===== src/rtl/spi_slave.sv =====
// -----------------------------------------------------------------------------
// spi_slave
//
// SPI target endpoint, the bus peer of SpiMaster. SCLK, CS_n and MOSI are
// oversampled in the iClk domain, so every SPI event becomes a one-cycle strobe
// and all state lives on iClk. All four CPOL/CPHA modes are supported. Words
// are DATA_WIDTH bits, full duplex and MSB first.
//
// The parallel side has a one-word transmit holding register. The holding
// register is drained at every word boundary, so a host can keep several words
// flowing inside a single CS assertion. When the holding register is empty at
// a boundary, DEFAULT_TX is shifted out instead.
//
// Optional build macro: SPI_SLAVE_STATUS_EN
//    This macro adds iClrStatus, oUnderrun and oOverrun. Both flags are sticky:
//    - oUnderrun records that DEFAULT_TX was substituted at a mid-frame word
//      boundary.
//    - oOverrun records that a received word was replaced before the host
//      acknowledged it. The host acknowledges a word by issuing iLoad.
//    When a flag is set and cleared in the same cycle, the set wins.
//
// SCLK timing: each SCLK half-period must be at least SYNC_STAGES+3 iClk
// cycles. A shorter half-period lets edge strobes merge or overlap.
// -----------------------------------------------------------------------------
module spi_slave #(
   parameter int                    DATA_WIDTH  = 8,
   parameter int                    SYNC_STAGES = 2,
   parameter logic [DATA_WIDTH-1:0] DEFAULT_TX  = '1
) (
   input  logic                  iClk,
   input  logic                  iRst,
   input  logic                  iCpol,
   input  logic                  iCpha,
   input  logic                  iSpiCs,
   input  logic                  iSpiClk,
   input  logic                  iSpiMosi,
   output logic                  oSpiMiso,
   output logic                  oSpiMisoOe,
   input  logic [DATA_WIDTH-1:0] iDin,
   input  logic                  iLoad,
   output logic                  oTxEmpty,
   output logic [DATA_WIDTH-1:0] oDout,
   output logic                  oValid,
`ifdef SPI_SLAVE_STATUS_EN
   input  logic                  iClrStatus,
   output logic                  oUnderrun,
   output logic                  oOverrun,
`endif
   output logic                  oBusy
);

   // The bit counter only has to reach DATA_WIDTH-1 before it wraps.
   localparam int CW = (DATA_WIDTH > 2) ? $clog2(DATA_WIDTH) : 1;
   localparam logic [CW-1:0] LAST_BIT = CW'(DATA_WIDTH - 1);

   typedef enum logic {
      IDLE,
      ACTIVE
   } SpiState;

   SpiState state;

   // Synchronizer chains and one-cycle-delayed copies for edge detection
   logic [SYNC_STAGES-1:0] csPipe;
   logic [SYNC_STAGES-1:0] sclkPipe;
   logic [SYNC_STAGES-1:0] mosiPipe;
   logic                   csDly;
   logic                   sclkDly;
   logic                   csNow;
   logic                   sclkNow;
   logic                   mosiNow;

   // Edge strobes in the iClk domain
   logic csFall;
   logic csRise;
   logic sclkRise;
   logic sclkFall;
   logic leadEdge;
   logic trailEdge;
   logic sampleEdge;
   logic shiftEdge;

   // Mode, latched when a frame starts
   logic cpolQ;
   logic cphaQ;

   // Datapath
   logic [CW-1:0]         bitCnt;
   logic [DATA_WIDTH-1:0] rxShift;
   logic [DATA_WIDTH-1:0] rxNext;
   logic [DATA_WIDTH-1:0] txShift;
   logic [DATA_WIDTH-1:0] holdReg;
   logic [DATA_WIDTH-1:0] nextWord;
   logic                  txEmpty;

   // Frame and word-boundary events
   logic frameStart;
   logic activeSample;
   logic activeShift;
   logic wordDone;
   logic boundary;
   logic consume;

   assign csNow   = csPipe[SYNC_STAGES-1];
   assign sclkNow = sclkPipe[SYNC_STAGES-1];
   assign mosiNow = mosiPipe[SYNC_STAGES-1];

   assign csFall   = csDly & ~csNow;
   assign csRise   = ~csDly & csNow;
   assign sclkRise = ~sclkDly & sclkNow;
   assign sclkFall = sclkDly & ~sclkNow;

   // CPOL selects which SCLK transition leads. CPHA selects whether the
   // leading edge or the trailing edge samples MOSI.
   assign leadEdge   = cpolQ ? sclkFall : sclkRise;
   assign trailEdge  = cpolQ ? sclkRise : sclkFall;
   assign sampleEdge = cphaQ ? trailEdge : leadEdge;
   assign shiftEdge  = cphaQ ? leadEdge  : trailEdge;

   // A CS rise ends the frame. It takes priority over any SCLK edge in the
   // same cycle, so that edge must not reach the datapath.
   assign frameStart   = (state == IDLE) & csFall;
   assign activeSample = (state == ACTIVE) & ~csRise & sampleEdge;
   assign activeShift  = (state == ACTIVE) & ~csRise & shiftEdge;
   assign wordDone     = activeSample & (bitCnt == LAST_BIT);

   // In CPHA=1 the next word is loaded when the final bit is sampled, which
   // places its MSB ready for the next leading edge. In CPHA=0 the next word
   // is loaded on the shift edge that follows the final sample; the counter
   // has already wrapped to zero when that edge arrives.
   assign boundary = cphaQ ? wordDone : (activeShift & (bitCnt == '0));
   assign consume  = frameStart | boundary;

   assign nextWord = txEmpty ? DEFAULT_TX : holdReg;
   assign rxNext   = {rxShift[DATA_WIDTH-2:0], mosiNow};

   // Bring the asynchronous bus pins into the iClk domain.
   // Reset loads the idle bus levels so that reset itself creates no edge.
   always_ff @(posedge iClk) begin
      if (iRst) begin
         csPipe   <= '1;
         sclkPipe <= {SYNC_STAGES{iCpol}};
         mosiPipe <= '0;
         csDly    <= 1'b1;
         sclkDly  <= iCpol;
      end else begin
         csPipe   <= {csPipe[SYNC_STAGES-2:0], iSpiCs};
         sclkPipe <= {sclkPipe[SYNC_STAGES-2:0], iSpiClk};
         mosiPipe <= {mosiPipe[SYNC_STAGES-2:0], iSpiMosi};
         csDly    <= csNow;
         sclkDly  <= sclkNow;
      end
   end

   // Transmit holding register.
   // A consume and an iLoad in the same cycle hand the old word to the shifter
   // and keep the new word pending.
   always_ff @(posedge iClk) begin
      if (iRst) begin
         holdReg <= '0;
         txEmpty <= 1'b1;
      end else if (iLoad) begin
         holdReg <= iDin;
         txEmpty <= 1'b0;
      end else if (consume) begin
         txEmpty <= 1'b1;
      end
   end

   assign oTxEmpty = txEmpty;

   // Frame state machine: mode latch, bit counter, RX/TX shifters and the
   // registered MISO, enable, valid and busy outputs.
   always_ff @(posedge iClk) begin
      if (iRst) begin
         state      <= IDLE;
         cpolQ      <= 1'b0;
         cphaQ      <= 1'b0;
         bitCnt     <= '0;
         rxShift    <= '0;
         txShift    <= '0;
         oSpiMiso   <= 1'b0;
         oSpiMisoOe <= 1'b0;
         oDout      <= '0;
         oValid     <= 1'b0;
         oBusy      <= 1'b0;
      end else begin
         oValid <= 1'b0;
         case (state)
            IDLE: begin
               if (csFall) begin
                  state      <= ACTIVE;
                  cpolQ      <= iCpol;
                  cphaQ      <= iCpha;
                  bitCnt     <= '0;
                  rxShift    <= '0;
                  txShift    <= nextWord;
                  oSpiMisoOe <= 1'b1;
                  oBusy      <= 1'b1;
                  if (!iCpha) begin
                     oSpiMiso <= nextWord[DATA_WIDTH-1];
                  end
               end
            end

            ACTIVE: begin
               if (csRise) begin
                  state      <= IDLE;
                  bitCnt     <= '0;
                  oSpiMisoOe <= 1'b0;
                  oSpiMiso   <= 1'b0;
                  oBusy      <= 1'b0;
               end else begin
                  if (sampleEdge) begin
                     rxShift <= rxNext;
                     if (bitCnt == LAST_BIT) begin
                        bitCnt <= '0;
                        oDout  <= rxNext;
                        oValid <= 1'b1;
                        if (cphaQ) begin
                           txShift <= nextWord;
                        end
                     end else begin
                        bitCnt <= bitCnt + CW'(1);
                     end
                  end
                  if (shiftEdge) begin
                     if (!cphaQ) begin
                        if (bitCnt == '0) begin
                           txShift  <= nextWord;
                           oSpiMiso <= nextWord[DATA_WIDTH-1];
                        end else begin
                           txShift  <= {txShift[DATA_WIDTH-2:0], 1'b0};
                           oSpiMiso <= txShift[DATA_WIDTH-2];
                        end
                     end else begin
                        oSpiMiso <= txShift[DATA_WIDTH-1];
                        txShift  <= {txShift[DATA_WIDTH-2:0], 1'b0};
                     end
                  end
               end
            end

            default: begin
               state <= IDLE;
            end
         endcase
      end
   end

`ifdef SPI_SLAVE_STATUS_EN
   // Set when a received word is waiting for an iLoad acknowledge
   logic unacked;
   logic underrunSet;
   logic overrunSet;

   // An iLoad in the same cycle as oValid firing still counts as acknowledging
   // the word that oValid is about to replace.
   assign underrunSet = boundary & txEmpty;
   assign overrunSet  = wordDone & unacked & ~iLoad;

   // Sticky status flags. A set takes priority over a clear in the same cycle.
   always_ff @(posedge iClk) begin
      if (iRst) begin
         oUnderrun <= 1'b0;
         oOverrun  <= 1'b0;
         unacked   <= 1'b0;
      end else begin
         if (underrunSet) begin
            oUnderrun <= 1'b1;
         end else if (iClrStatus) begin
            oUnderrun <= 1'b0;
         end
         if (overrunSet) begin
            oOverrun <= 1'b1;
         end else if (iClrStatus) begin
            oOverrun <= 1'b0;
         end
         if (wordDone) begin
            unacked <= 1'b1;
         end else if (iLoad) begin
            unacked <= 1'b0;
         end
      end
   end
`endif

endmodule


===== config.mk =====
export PLATFORM = ihp-sg13g2
export DESIGN_NAME = spi_slave
export DESIGN_NICKNAME = d
export VERILOG_FILES = /design/src/rtl/spi_slave.sv
export SDC_FILE = /design/constraint.sdc
export NUM_CORES = 1
export LEC_CHECK = 0
export BUFFER_PORTS_ARGS = -buffer_cell sg13g2_buf_1
export CORE_MARGIN = 30
export CORE_UTILIZATION = 40
export CTS_CLUSTER_DIAMETER = 100
export CTS_CLUSTER_SIZE = 5
export DETAILED_ROUTE_END_ITERATION = 6
export PLACE_DENSITY = 0.67
export REMOVE_ABC_BUFFERS = 1
export SYNTH_ARGS = -nofsm -noshare
export SYNTH_HDL_FRONTEND = slang
export SYNTH_SLANG_ARGS = --single-unit

===== constraint.sdc =====
create_clock -name iClk -period 1.7 [get_ports iClk]
set_clock_uncertainty 0.15 [all_clocks]
set_input_delay 0.17 -clock iClk [delete_from_list [all_inputs] [get_ports iClk]]
set_output_delay 0.17 -clock iClk [all_outputs]
set_load 0.02 [all_outputs]

==> impl_results.md, run 1 <==
* PortBufs at 28
* Wire per inst at 19.5 um
* Setup Fix Bufs, Post-CTS at 0
* Max-fanout violation count at 0
* DR iter-0 viols at between 70 and 80
* FILL cells at approximately 630
* Critical path class: register to register
* Std-Cell Rows at 27
* Commonest non-fill, non-tap cell in the layout: buf_1
* First-pass GRT wire length at 11,800 um
* Reg2Reg Depth at 6
* VDD IR max at between 0.003 and 0.004 V
* Largest stage delay on the critical path at ~0.27 ns
* Total Power at around 2.3 mW
* Die height at ~170 um
* CTS tree: done
* Max-slew headroom at 87.8%
* Metal2 WL at roughly 4100 um
* DR vias at 1,955
* CORE AREA at between 10,000 and 15,000 um2
* Starting Density at between 40% and 50%
* Root buf cell: buf_4
* Placed insts at 346
* Slowest library cell on the worst path: dfrbpq_1
* Measured slew at the worst slew-check pin at 0.307 ns
* Post-Synthesis Cells at between 200 and 300
* Synth warnings at 1
* Max-cap violations at 0
* Antenna Cells at 0
* Die Area at approximately 27,000 um2
* Final GP Congestion at just under 0.5
* Critical path arrival at roughly 1.5 ns
* Antenna violations before repair at 0
* Final Cycle Share at 89.4%
* DRC violations left at 0
* RSZ-0062 raised after global routing: no
* Metal4 wire length at a little under 80 um
* Final WL at roughly 7400 um
* Clock sinks at between 40 and 50
* Crit path buffers/inverters at 1
* Post-DP HPWL at 5430 um
* Fin cells at 378
* #FFs+latches synth at a little under 50
* Lkg Pwr at 352 nW
* Via density at between 5 and 6
* Final setup viols at 0
* Pwr dens at about 420 nW/um2
* Max Freq at 658 MHz
* Worst Path Max Fanout at 7
* Reg2Reg Setup Slack at 0.18 ns
* Syn-to-layout area delta at 21.9%
* Reg area at approximately 2400 um2
* Post-synthesis cell type count at 32
* Crit path capture: oDout[0]$_SDFFE_PP0P_
* Sequential element share of the synthesized area at a little over half
* Cts bufs inserted at 9
* Tap cells at 0
* Cts repair resizes at 0
* Average size of a mapped cell at ~17 um2
* Period minus WS final at approximately 1.5 ns
* Final Hold Fails at 0
* Share of cells above drive strength 1 at roughly 4.2%
* Outcome: finished, final reports clean
* Worst reg2reg path endpoint: oDout[0]$_SDFFE_PP0P_
* Grt ovf at 0
* Clock-pin transition on the worst setup and hold timing paths at around 0.05 ns
* DRT Pass-1 Iters at 4
* Data required time of the worst path at 1.67 ns
* Worst-path cell chain: xor2_1 > mux2_2 > and4_1 > buf_1 > nand2b_1 > a21oi_1
* Vias in the first global route at between 2,000 and 2,500
* IO Pins at 29
* Max Transition Viols Final at 0
* Final Net Count at approximately 390
* Worst setup SP type: register
* Pin count of the biggest net entering global routing at 9
* H-tree levels at 3
* Hold WC Path Type: primary input to register
* WHS Path Cells at 3
* Commonest non-fill, non-tap cells in the layout: 50 x buf_1, 49 x dfrbpq_1, 49 x tiehi
* CP Depth at 6
* Total track usage at around 3.9%
* Maximum root-to-sink buffer count at 2
* Worst Setup SP: cphaQ$_SDFFE_PP0P_
* Wire length on Metal3 at 3230 um
* Die X at between 150 and 200 um
* Clock Latency Late Sink at roughly 0.23 ns
* Mapped cell area at about 4400 um2
* Multi-input gate area at approximately 1800 um2
* Setup TNS at 0 ns
* Worst setup EP type: register
* Worst R2R Start: cphaQ$_SDFFE_PP0P_
* Delay-heaviest family, CP: simple AND/OR/NAND/NOR gates
* Antenna-violating nets left at 0
## Yosys cell counts, drive strengths merged
| master | instances | area [um2] |
|---|---|---|
| nor2b | 13 | 122 |
| a221oi | 2 | 29.0 |
| xnor2 | 1 | 14.5 |
| and2 | 3 | 27.2 |
| nor3 | 20 | 181 |
| or2 | 4 | 36.3 |
| tiehi | 1 | 7.26 |
| or4 | 1 | 14.5 |
| and4 | 1 | 14.5 |
| a22oi | 1 | 10.8 |
| nand4 | 2 | 21.8 |
| and3 | 7 | 88.9 |
| nor4 | 3 | 32.7 |
| nand3 | 7 | 63.5 |
| dfrbpq | 49 | 2400 |
| buf | 16 | 183 |
| xor2 | 1 | 14.5 |
| a21oi | 40 | 363 |
| nand2 | 32 | 240 |
| nor2 | 14 | 109 |
| o21ai | 9 | 81.6 |
| mux2 | 6 | 111 |
| inv | 7 | 38.1 |
| nand2b | 23 | 209 |
## state kept, by name (all words and copies together) (netlist names), 2 cells and up
register,cells
bitCnt,3
oDout,8
sclkPipe,2
txShift,8
rxShift,7
mosiPipe,2
holdReg,8
csPipe,2
## metrics by stage
stage / setup slack [ns] / instance area [um2] / utilization (%) / hold slack, ns
2_1_floorplan: 0.222 / 4580 / - / 0.0727
3_3_place_gp: 0.282 / 4950 / 46.3 / 0.105
3_5_place_dp: 0.189 / 4950 / 46.3 / 0.100
4_1_cts: 0.182 / 5380 / 50.4 / 0.0488
5_1_grt: 0.108 / 5380 / 50.4 / 0.0574
6_report: 0.180 / 5380 / 50.4 / 0.0565
## how the worst min path moves through the flow
stage                                      start                      end  slack [ns]
after floorplan                             iRst       cphaQ$_SDFFE_PP0P_        0.07
after global placement    mosiPipe[0]$_SDFF_PP0_   mosiPipe[1]$_SDFF_PP0_        0.11
after CTS                                  iLoad  holdReg[3]$_SDFFE_PP0P_        0.05
final                                      iLoad  holdReg[3]$_SDFFE_PP0P_        0.06
after global routing                       iLoad  holdReg[3]$_SDFFE_PP0P_        0.06
after detailed placement  mosiPipe[0]$_SDFF_PP0_   mosiPipe[1]$_SDFF_PP0_        0.10
## cells by family after synthesis
| group | after synthesis | share of synthesized area [%] |
|---|---|---|
| AOI/OAI and AO/OA | 52 | 11.0 |
| xor gates and xnor gates | 2 | 0.658 |
| and+or+nand+nor | 130 | 26.3 |
| DFF | 49 | 54.4 |
| muxes | 6 | 2.51 |
| other | 1 | 0.164 |
| buffers and inverters | 23 | 5.02 |
## power by group
part | internal (mW) | switching, mW
sequential | 1.59 | 0.0179
combinational | 0.0801 | 0.0933
clock | 0.207 | 0.258
total | 1.88 | 0.370
## worst reg2reg max path: cells and delay by family (launching register included)
family                 cells  stage delay (ns)
XOR/XNOR                   1             0.22
buffers and inverters      1             0.18
AND/OR/NAND/NOR            2             0.34
flip-flops                 1             0.27
AO/OA/AOI/OAI              1             0.06
multiplexers               1             0.19
## cell type report
| class | count | share of cell area, % |
|---|---|---|
| sequential | 49 | 44.6 |
| inverter | 7 | 0.708 |
| tie | 49 | 6.61 |
| multi-input combinational | 190 | 33.2 |
| clock inverter | 7 | 0.708 |
| clock buffer | 9 | 2.43 |
| timing repair buffer | 67 | 11.8 |
## layer usage
| metal | vias up | part of all wire, % | track usage (%) |
|---|---|---|---|
| Metal3 | 14 | 44 | 6.38 |
| Metal4 | 0 | 1.1 | 0 |
| Metal2 | 835 | 55 | 9.39 |
| Metal5 | - | 0 | 0 |
| Metal1 | 1106 | - | - |
## what timing repair did
item | in CTS | in global routing
hold buffers | 16 | 0
hold endpoints to repair | 15 | 0
endpoints found under the setup margin | 0 | 0
Power figures use the tool's default switching activity.
==> inputs of run 2 (changes only) <==
- CTS_BUF_LIST: not set -> sg13g2_buf_16
==> run 2 against run 1 <==
Against the previous run: critical path depth is the same; combinational power shrank 13%; sequential power is essentially flat; highest routed layer unchanged; global-route usage is essentially flat; via count shrank 2.6%; largest power group unchanged; setup slack gained 0.012 ns; cell count shrank 4.0%; critical endpoint unchanged; total power grew 29%.
==> impl_results.md, run 2 (synthesized netlist as in run 1, its figures left out) <==
* Worst setup SP type: register
* Share of cells above drive strength 1 at 4.41% (+0.17 points)
* H-tree levels at 3 (unchanged)
* Wire per inst at 19.7 um (+1.2%)
* Setup TNS at 0 ns (unchanged)
* Critical path arrival at 1.40 ns (-0.09 ns)
* Clock Latency Late Sink at 0.16 ns (-0.07 ns)
* CTS tree: done
* Final Instance Area at 5410 um2 (+0.61%)
* Final Cycle Share at 88.8% (-0.68 points)
* CORE AREA at 10,700 um2 (unchanged)
* Via density at 5.25 (+1.4%)
* Period minus WS final at 1.51 ns (-0.0115 ns)
* Data required time of the worst path at 1.59 ns (-0.08 ns)
* Fin cells at 363 (-4.0%)
* Measured slew at the worst slew-check pin at 0.305 ns (-0.00116 ns)
* Total track usage at 3.82% (-0.041 points)
* Maximum root-to-sink buffer count at 2 (unchanged)
* Grt ovf at 0 (unchanged)
* Die Area at 27,200 um2 (unchanged)
* First-pass GRT wire length at 11,600 um (-1.6%)
* Clock-pin transition on the worst setup and hold timing paths at 0.02 ns (-0.03 ns)
* Final setup viols at 0 (unchanged)
* IO Pins at 29 (unchanged)
* Clk pwr share at 39.0% (+18 points)
* Starting Density at 41.3% (unchanged)
* Top Registers: holdReg (8), oDout (8), txShift (8)
* Die height at 165 um (unchanged)
* PortBufs at 28 (unchanged)
* Max-slew headroom at 87.8% (about the same)
* Commonest non-fill, non-tap cell in the layout: buf_1
* Max Freq at 663 MHz (+0.76%)
* Cts bufs inserted at 9 (unchanged)
* Die X at 165 um (unchanged)
* Antenna-violating nets left at 0 (unchanged)
* Critical path class: register to register
* Final WL at 7150 um (-2.8%)
* Max Transition Viols Final at 0 (unchanged)
* Syn-to-layout area delta at 22.7%
* Hold WC Path Type: primary input to register
* Post-DP Area at 4950 um2 (unchanged)
* Lkg Pwr at 353 nW (+0.19%)
* Max-cap violations at 0 (unchanged)
* DR iter-0 viols at 92 (+24%)
* Commonest non-fill, non-tap cells in the layout: 50 x buf_1, 49 x dfrbpq_1, 49 x tiehi
* Std-Cell Rows at 27 (unchanged)
* Psw at 460 uW (+24%)
* DRC violations left at 0 (unchanged)
* Logic gate share of total power at 5.2% (-2.5 points)
* Outcome: finished, final reports clean
* Root buf cell: buf_16
* Vias in the first global route at 1,966 (-1.7%)
* Post-DP HPWL at 5430 um (unchanged)
* Clock sinks at 49 (unchanged)
* Sequential share of power at 55.8% (-16 points)
* DR vias at 1,904 (-2.6%)
* VDD IR max at 0.00667 V (+88%)
* Max-fanout violation count at 0 (unchanged)
* Pint at 2.45 mW (+30%)
* Final Hold Fails at 0 (unchanged)
* Tap cells at 0 (unchanged)
* Placed insts at 346 (unchanged)
* Switch share at 15.8% (-0.60 points)
* Worst Path Max Fanout at 7 (unchanged)
* Pwr dens at 537 nW/um2 (+28%)
* RSZ-0062 raised after global routing: no
* Antenna Cells at 0 (unchanged)
* Final GP Congestion at 0.493 (unchanged)
* Pin count of the biggest net entering global routing at 9 (unchanged)
* Antenna violations before repair at 0 (unchanged)
* Hold Slack at 0.0203 ns (-0.0362 ns)
* Final Net Count at 374 (-3.9%)
* DRT Pass-1 Iters at 4 (unchanged)
* Worst setup EP type: register
## run 2: cell count changes in the layout (fill, tap and decap cells not counted)
cell,before,now
buf_16,0,9
buf_4,9,0
dlygate4sd3_1,16,1
## run 2: layer usage
metal   routed length, um  vias to the layer above  GRT usage (%)  part of all wire, %
Metal5                  0                        -              0                    0
Metal4                 40                        0              0                 0.56
Metal3               3220                       12           6.25                   45
Metal2               3890                      808           9.37                   54
Metal1                  -                     1084              -                    -
## run 2: power by group through the flow
stage / combinational, mW / sequential [mW] / clock (mW)
detailed placement: 0.148 / 1.63 / 0
CTS: 0.150 / 1.62 / 1.16
floorplan: 0.0887 / 1.63 / 0
global placement: 0.146 / 1.63 / 0
finish: 0.151 / 1.62 / 1.13
global route: 0.170 / 1.62 / 1.21
## run 2: worst paths after layout
| path | start | to | slack [ns] | cells after the start |
|---|---|---|---|---|
| worst max-delay path | cphaQ$_SDFFE_PP0P_ | oDout[0]$_SDFFE_PP0P_ | 0.19 | 6 |
| worst min-delay path | iSpiCs | csPipe[0]$_SDFF_PP1_ | 0.02 | 2 |
| worst max register to register | cphaQ$_SDFFE_PP0P_ | oDout[0]$_SDFFE_PP0P_ | 0.19 | 6 |
| worst min register to register | mosiPipe[0]$_SDFF_PP0_ | mosiPipe[1]$_SDFF_PP0_ | 0.10 | 1 |
## run 2: repair_timing
item,4_1_cts,5_1_grt
hold buffers,1,0
setup buffers,0,0
gates resized for setup,0,0
endpoints found under the hold margin,1,0
## run 2: layout make-up
type / instances / area [um2]
multi-input cells: 190 / 1780
tie cells: 49 / 356
fillers: 628 / 5270
flip-flops and latches: 49 / 2400
clock buffers: 9 / 408
repair buffers: 52 / 388
clock inverters: 7 / 38.1
inverters: 7 / 38.1
## run 2: critical path: stages, from the launching register on
cell      delay, ns
dfrbpq_1       0.26
xor2_1         0.22
mux2_2         0.18
and4_1         0.24
buf_1          0.18
nand2b_1       0.10
a21oi_1        0.06
## run 2: stage by stage
step                      util, %  setup slack, ns  power, mW
after floorplan                 -            0.222       1.72
after detailed placement     46.3            0.189       1.78
final                        50.7            0.191       2.91
after global routing         50.7            0.125       3.00
after CTS                    50.7            0.200       2.93
after global placement       46.3            0.282       1.78
==> inputs of run 3 (changes only) <==
- ABC_AREA: not set -> 1
- CORE_MARGIN: 30 -> 20
==> run 3 against run 2 <==
Against the previous run: routed wire length shrank 0.48%; hold slack lost 0.0042 ns; count of clock-buffer cells in the layout is the same; die area shrank 23%; combinational power grew 19%; first-iteration DRC count shrank 9.8%; sequential share of layout area shrank 0.47 points; clock power is essentially flat; sequential cell count is the same; non-clock buffer count shrank 9; setup slack gained 0.095 ns; critical endpoint is now oDout[5]$_SDFFE_PP0P_; largest cell class unchanged.
==> impl_results.md, run 3 <==
* Outcome: finished, final reports clean
* Hold WC Path Type: primary input to register
* Die X at 145 um (-12%)
* Tap cells at 0 (unchanged)
* Wire per inst at 17.9 um (-9.2%)
* Antenna Cells at 0 (unchanged)
* First-pass GRT wire length at 11,900 um (+2.8%)
* Utilization after layout at 51.2% (+0.54 points)
* Lkg Pwr at 344 nW (-2.5%)
* CORE AREA at 10,700 um2 (unchanged)
* H-tree levels at 3 (unchanged)
* Measured slew at the worst slew-check pin at 0.254 ns (-0.0514 ns)
* Worst-path cell chain: inv_2 > a21oi_2 > inv_4 > nor2_2 > nand2_2 > buf_1 > buf_1 > a21oi_1
* Top cells by count, synth: 52 x nand2_1, 49 x dfrbpq_1, 36 x inv_1
* Starting Density at 41.4% (+0.12 points)
* Pin count of the biggest net entering global routing at 9 (unchanged)
* Die height at 145 um (-12%)
* Std-Cell Rows at 27 (unchanged)
* Share of the synthesized area in the top cell type at 54.2% (-0.16 points)
* Period minus WS final at 1.41 ns (-0.0952 ns)
* Top-count cell post-synth: nand2_1
* Area contributors post-synth: dfrbpq_1 54%, nand2_1 8.5%, a21oi_1 6.8%
* Setup TNS at 0 ns (unchanged)
* VDD IR max at 0.00578 V (-13%)
* IO Pins at 29 (unchanged)
* Final Hold Fails at 0 (unchanged)
* Max-fanout violation count at 0 (unchanged)
* Setup Fix Bufs, Post-CTS at 0 (unchanged)
* Max-cap violations at 0 (unchanged)
* DRT Pass-1 Iters at 4 (unchanged)
* Max-slew headroom at 89.9% (+2.1 points)
* Mapped cell area at 4430 um2 (+0.29%)
* Post-synthesis cell type count at 21 (-34%)
* Post-DP HPWL at 5530 um (+1.9%)
* #FFs+latches synth at 49 (unchanged)
* Reg area at 2400 um2 (unchanged)
* Total track usage at 4.86% (+1.0 points)
* Die Area at 21,100 um2 (-23%)
* Maximum root-to-sink buffer count at 2 (unchanged)
* DR vias at 2,019 (+6.0%)
* Final GP Congestion at 0.501 (+1.6%)
* Max Transition Viols Final at 0 (unchanged)
* Max Freq at 707 MHz (+6.7%)
* Cts hold-fix bufs at 1 (unchanged)
* Critical path arrival at 1.30 ns (-0.10 ns)
* Via density at 5.07 (-3.3%)
* CTS tree: done
* Clock Latency Late Sink at 0.16 ns (about the same)
* Largest stage delay on the critical path at 0.23 ns (-0.03 ns)
* Worst setup EP type: register
* Commonest non-fill, non-tap cells in the layout: 52 x nand2_1, 49 x dfrbpq_1, 49 x tiehi
* Final Cycle Share at 83.2% (-5.6 points)
* Final WL at 7110 um (-0.48%)
* PortBufs at 28 (unchanged)
* DRC violations left at 0 (unchanged)
* Cts repair resizes at 0 (unchanged)
* Grt ovf at 0 (unchanged)
* Cts bufs inserted at 9 (unchanged)
* Syn-to-layout area delta at 23.6%
* Sequential element share of the synthesized area at 54.2% (-0.16 points)
* FILL cells at 665 (+5.9%)
* Pwr dens at 540 nW/um2 (+0.63%)
* Worst setup SP type: register
* Top Registers: holdReg (8), oDout (8), txShift (8)
* Antenna violations before repair at 0 (unchanged)
* Share of cells above drive strength 1 at 7.54% (+3.1 points)
* Slowest library cell on the worst path: dfrbpq_1
* Average size of a mapped cell at 14.7 um2 (-12%)
* Final Net Count at 409 (+9.4%)
* Worst Path Max Fanout at 8 (+1)
* Clock sinks at 49 (unchanged)
* Commonest non-fill, non-tap cell in the layout: nand2_1
* Critical path class: register to register
* Root buf cell: buf_16
* Post-Synthesis Cells at 301 (+14%)
* Antenna-violating nets left at 0 (unchanged)
* Cell mode on critical path: buf_1
* Data required time of the worst path at 1.59 ns (about the same)
* Vias in the first global route at 2,100 (+6.8%)
* Synth area leader: dfrbpq_1
* Synth warnings at 1 (unchanged)
* Clock-pin transition on the worst setup and hold timing paths at 0.02 ns (about the same)
* Final setup viols at 0 (unchanged)
* Reg2Reg Setup Slack at 0.29 ns (+0.10 ns)
* RSZ-0062 raised after global routing: no
* Multi-input gate area at 1680 um2 (-5.6%)
* Synth Flop Type: dfrbpq_1
* DR iter-0 viols at 83 (-9.8%)
## run 3: cell types whose count changed in the layout (fill, tap and decap cells not counted), sizes merged, moves of 13 or more
| cell | change |
|---|---|
| inv | +36 |
| nand2 | +27 |
| nand2b | -20 |
| nand3 | +13 |
| nor2 | +21 |
| o21ai | +18 |
## run 3: cell type report
type,instances,area share [%]
Sequential cell,49,43.9
Tie cell,49,6.50
Clock inverter,7,0.697
Multi-Input combinational cell,198,30.8
Timing Repair Buffer,43,6.04
Clock buffer,9,7.46
Inverter,43,4.64
## run 3: worst paths after layout
kind | endpoint | start | depth (start not counted)
hold reg to reg | mosiPipe[1]$_SDFF_PP0_ | mosiPipe[0]$_SDFF_PP0_ | 1
hold / removal | csPipe[0]$_SDFF_PP1_ | iSpiCs | 2
setup reg to reg | oDout[5]$_SDFFE_PP0P_ | state$_SDFF_PP0_ | 8
setup / recovery | oDout[5]$_SDFFE_PP0P_ | state$_SDFF_PP0_ | 8
## run 3: stage by stage
step	setup WS, ns	hold slack, ns	instances	power, mW	instance area, um2
after global placement	0.311	0.0985	381	1.83	5010
after detailed placement	0.285	0.103	381	1.83	5010
after CTS	0.294	0.00720	398	2.98	5470
after global routing	0.149	0.0133	398	3.06	5470
final	0.286	0.0161	398	2.96	5470
after floorplan	0.466	0.0727	339	1.78	4690
## run 3: cell families after synthesis
kind of cell | after synthesis | share of synthesized area, %
other cells | 1 | 0.164
compound gates | 62 | 12.9
buf+inv | 53 | 7.54
simple gates | 136 | 25.1
flops | 49 | 54.2
## run 3: layer usage
metal	routed length (um)	vias to the layer above	global-route usage (%)
Metal1	-	1140	-
Metal2	3860	856	12.1
Metal3	3140	23	7.82
Metal4	113	0	0
Metal5	0	-	0
## run 3: power by group
part	internal, mW	switching, mW	total [mW]
Clock	0.781	0.351	1.13
Combinational	0.0620	0.117	0.180
Sequential	1.62	0.0220	1.64
Total	2.46	0.490	2.96
## run 3: critical path, delay by kind of cell (launching register included)
kind	cells	cell delay, ns
buffers and inverters	4	0.46
AO/OA/AOI/OAI	2	0.25
AND/OR/NAND/NOR	2	0.21
flip-flops	1	0.23
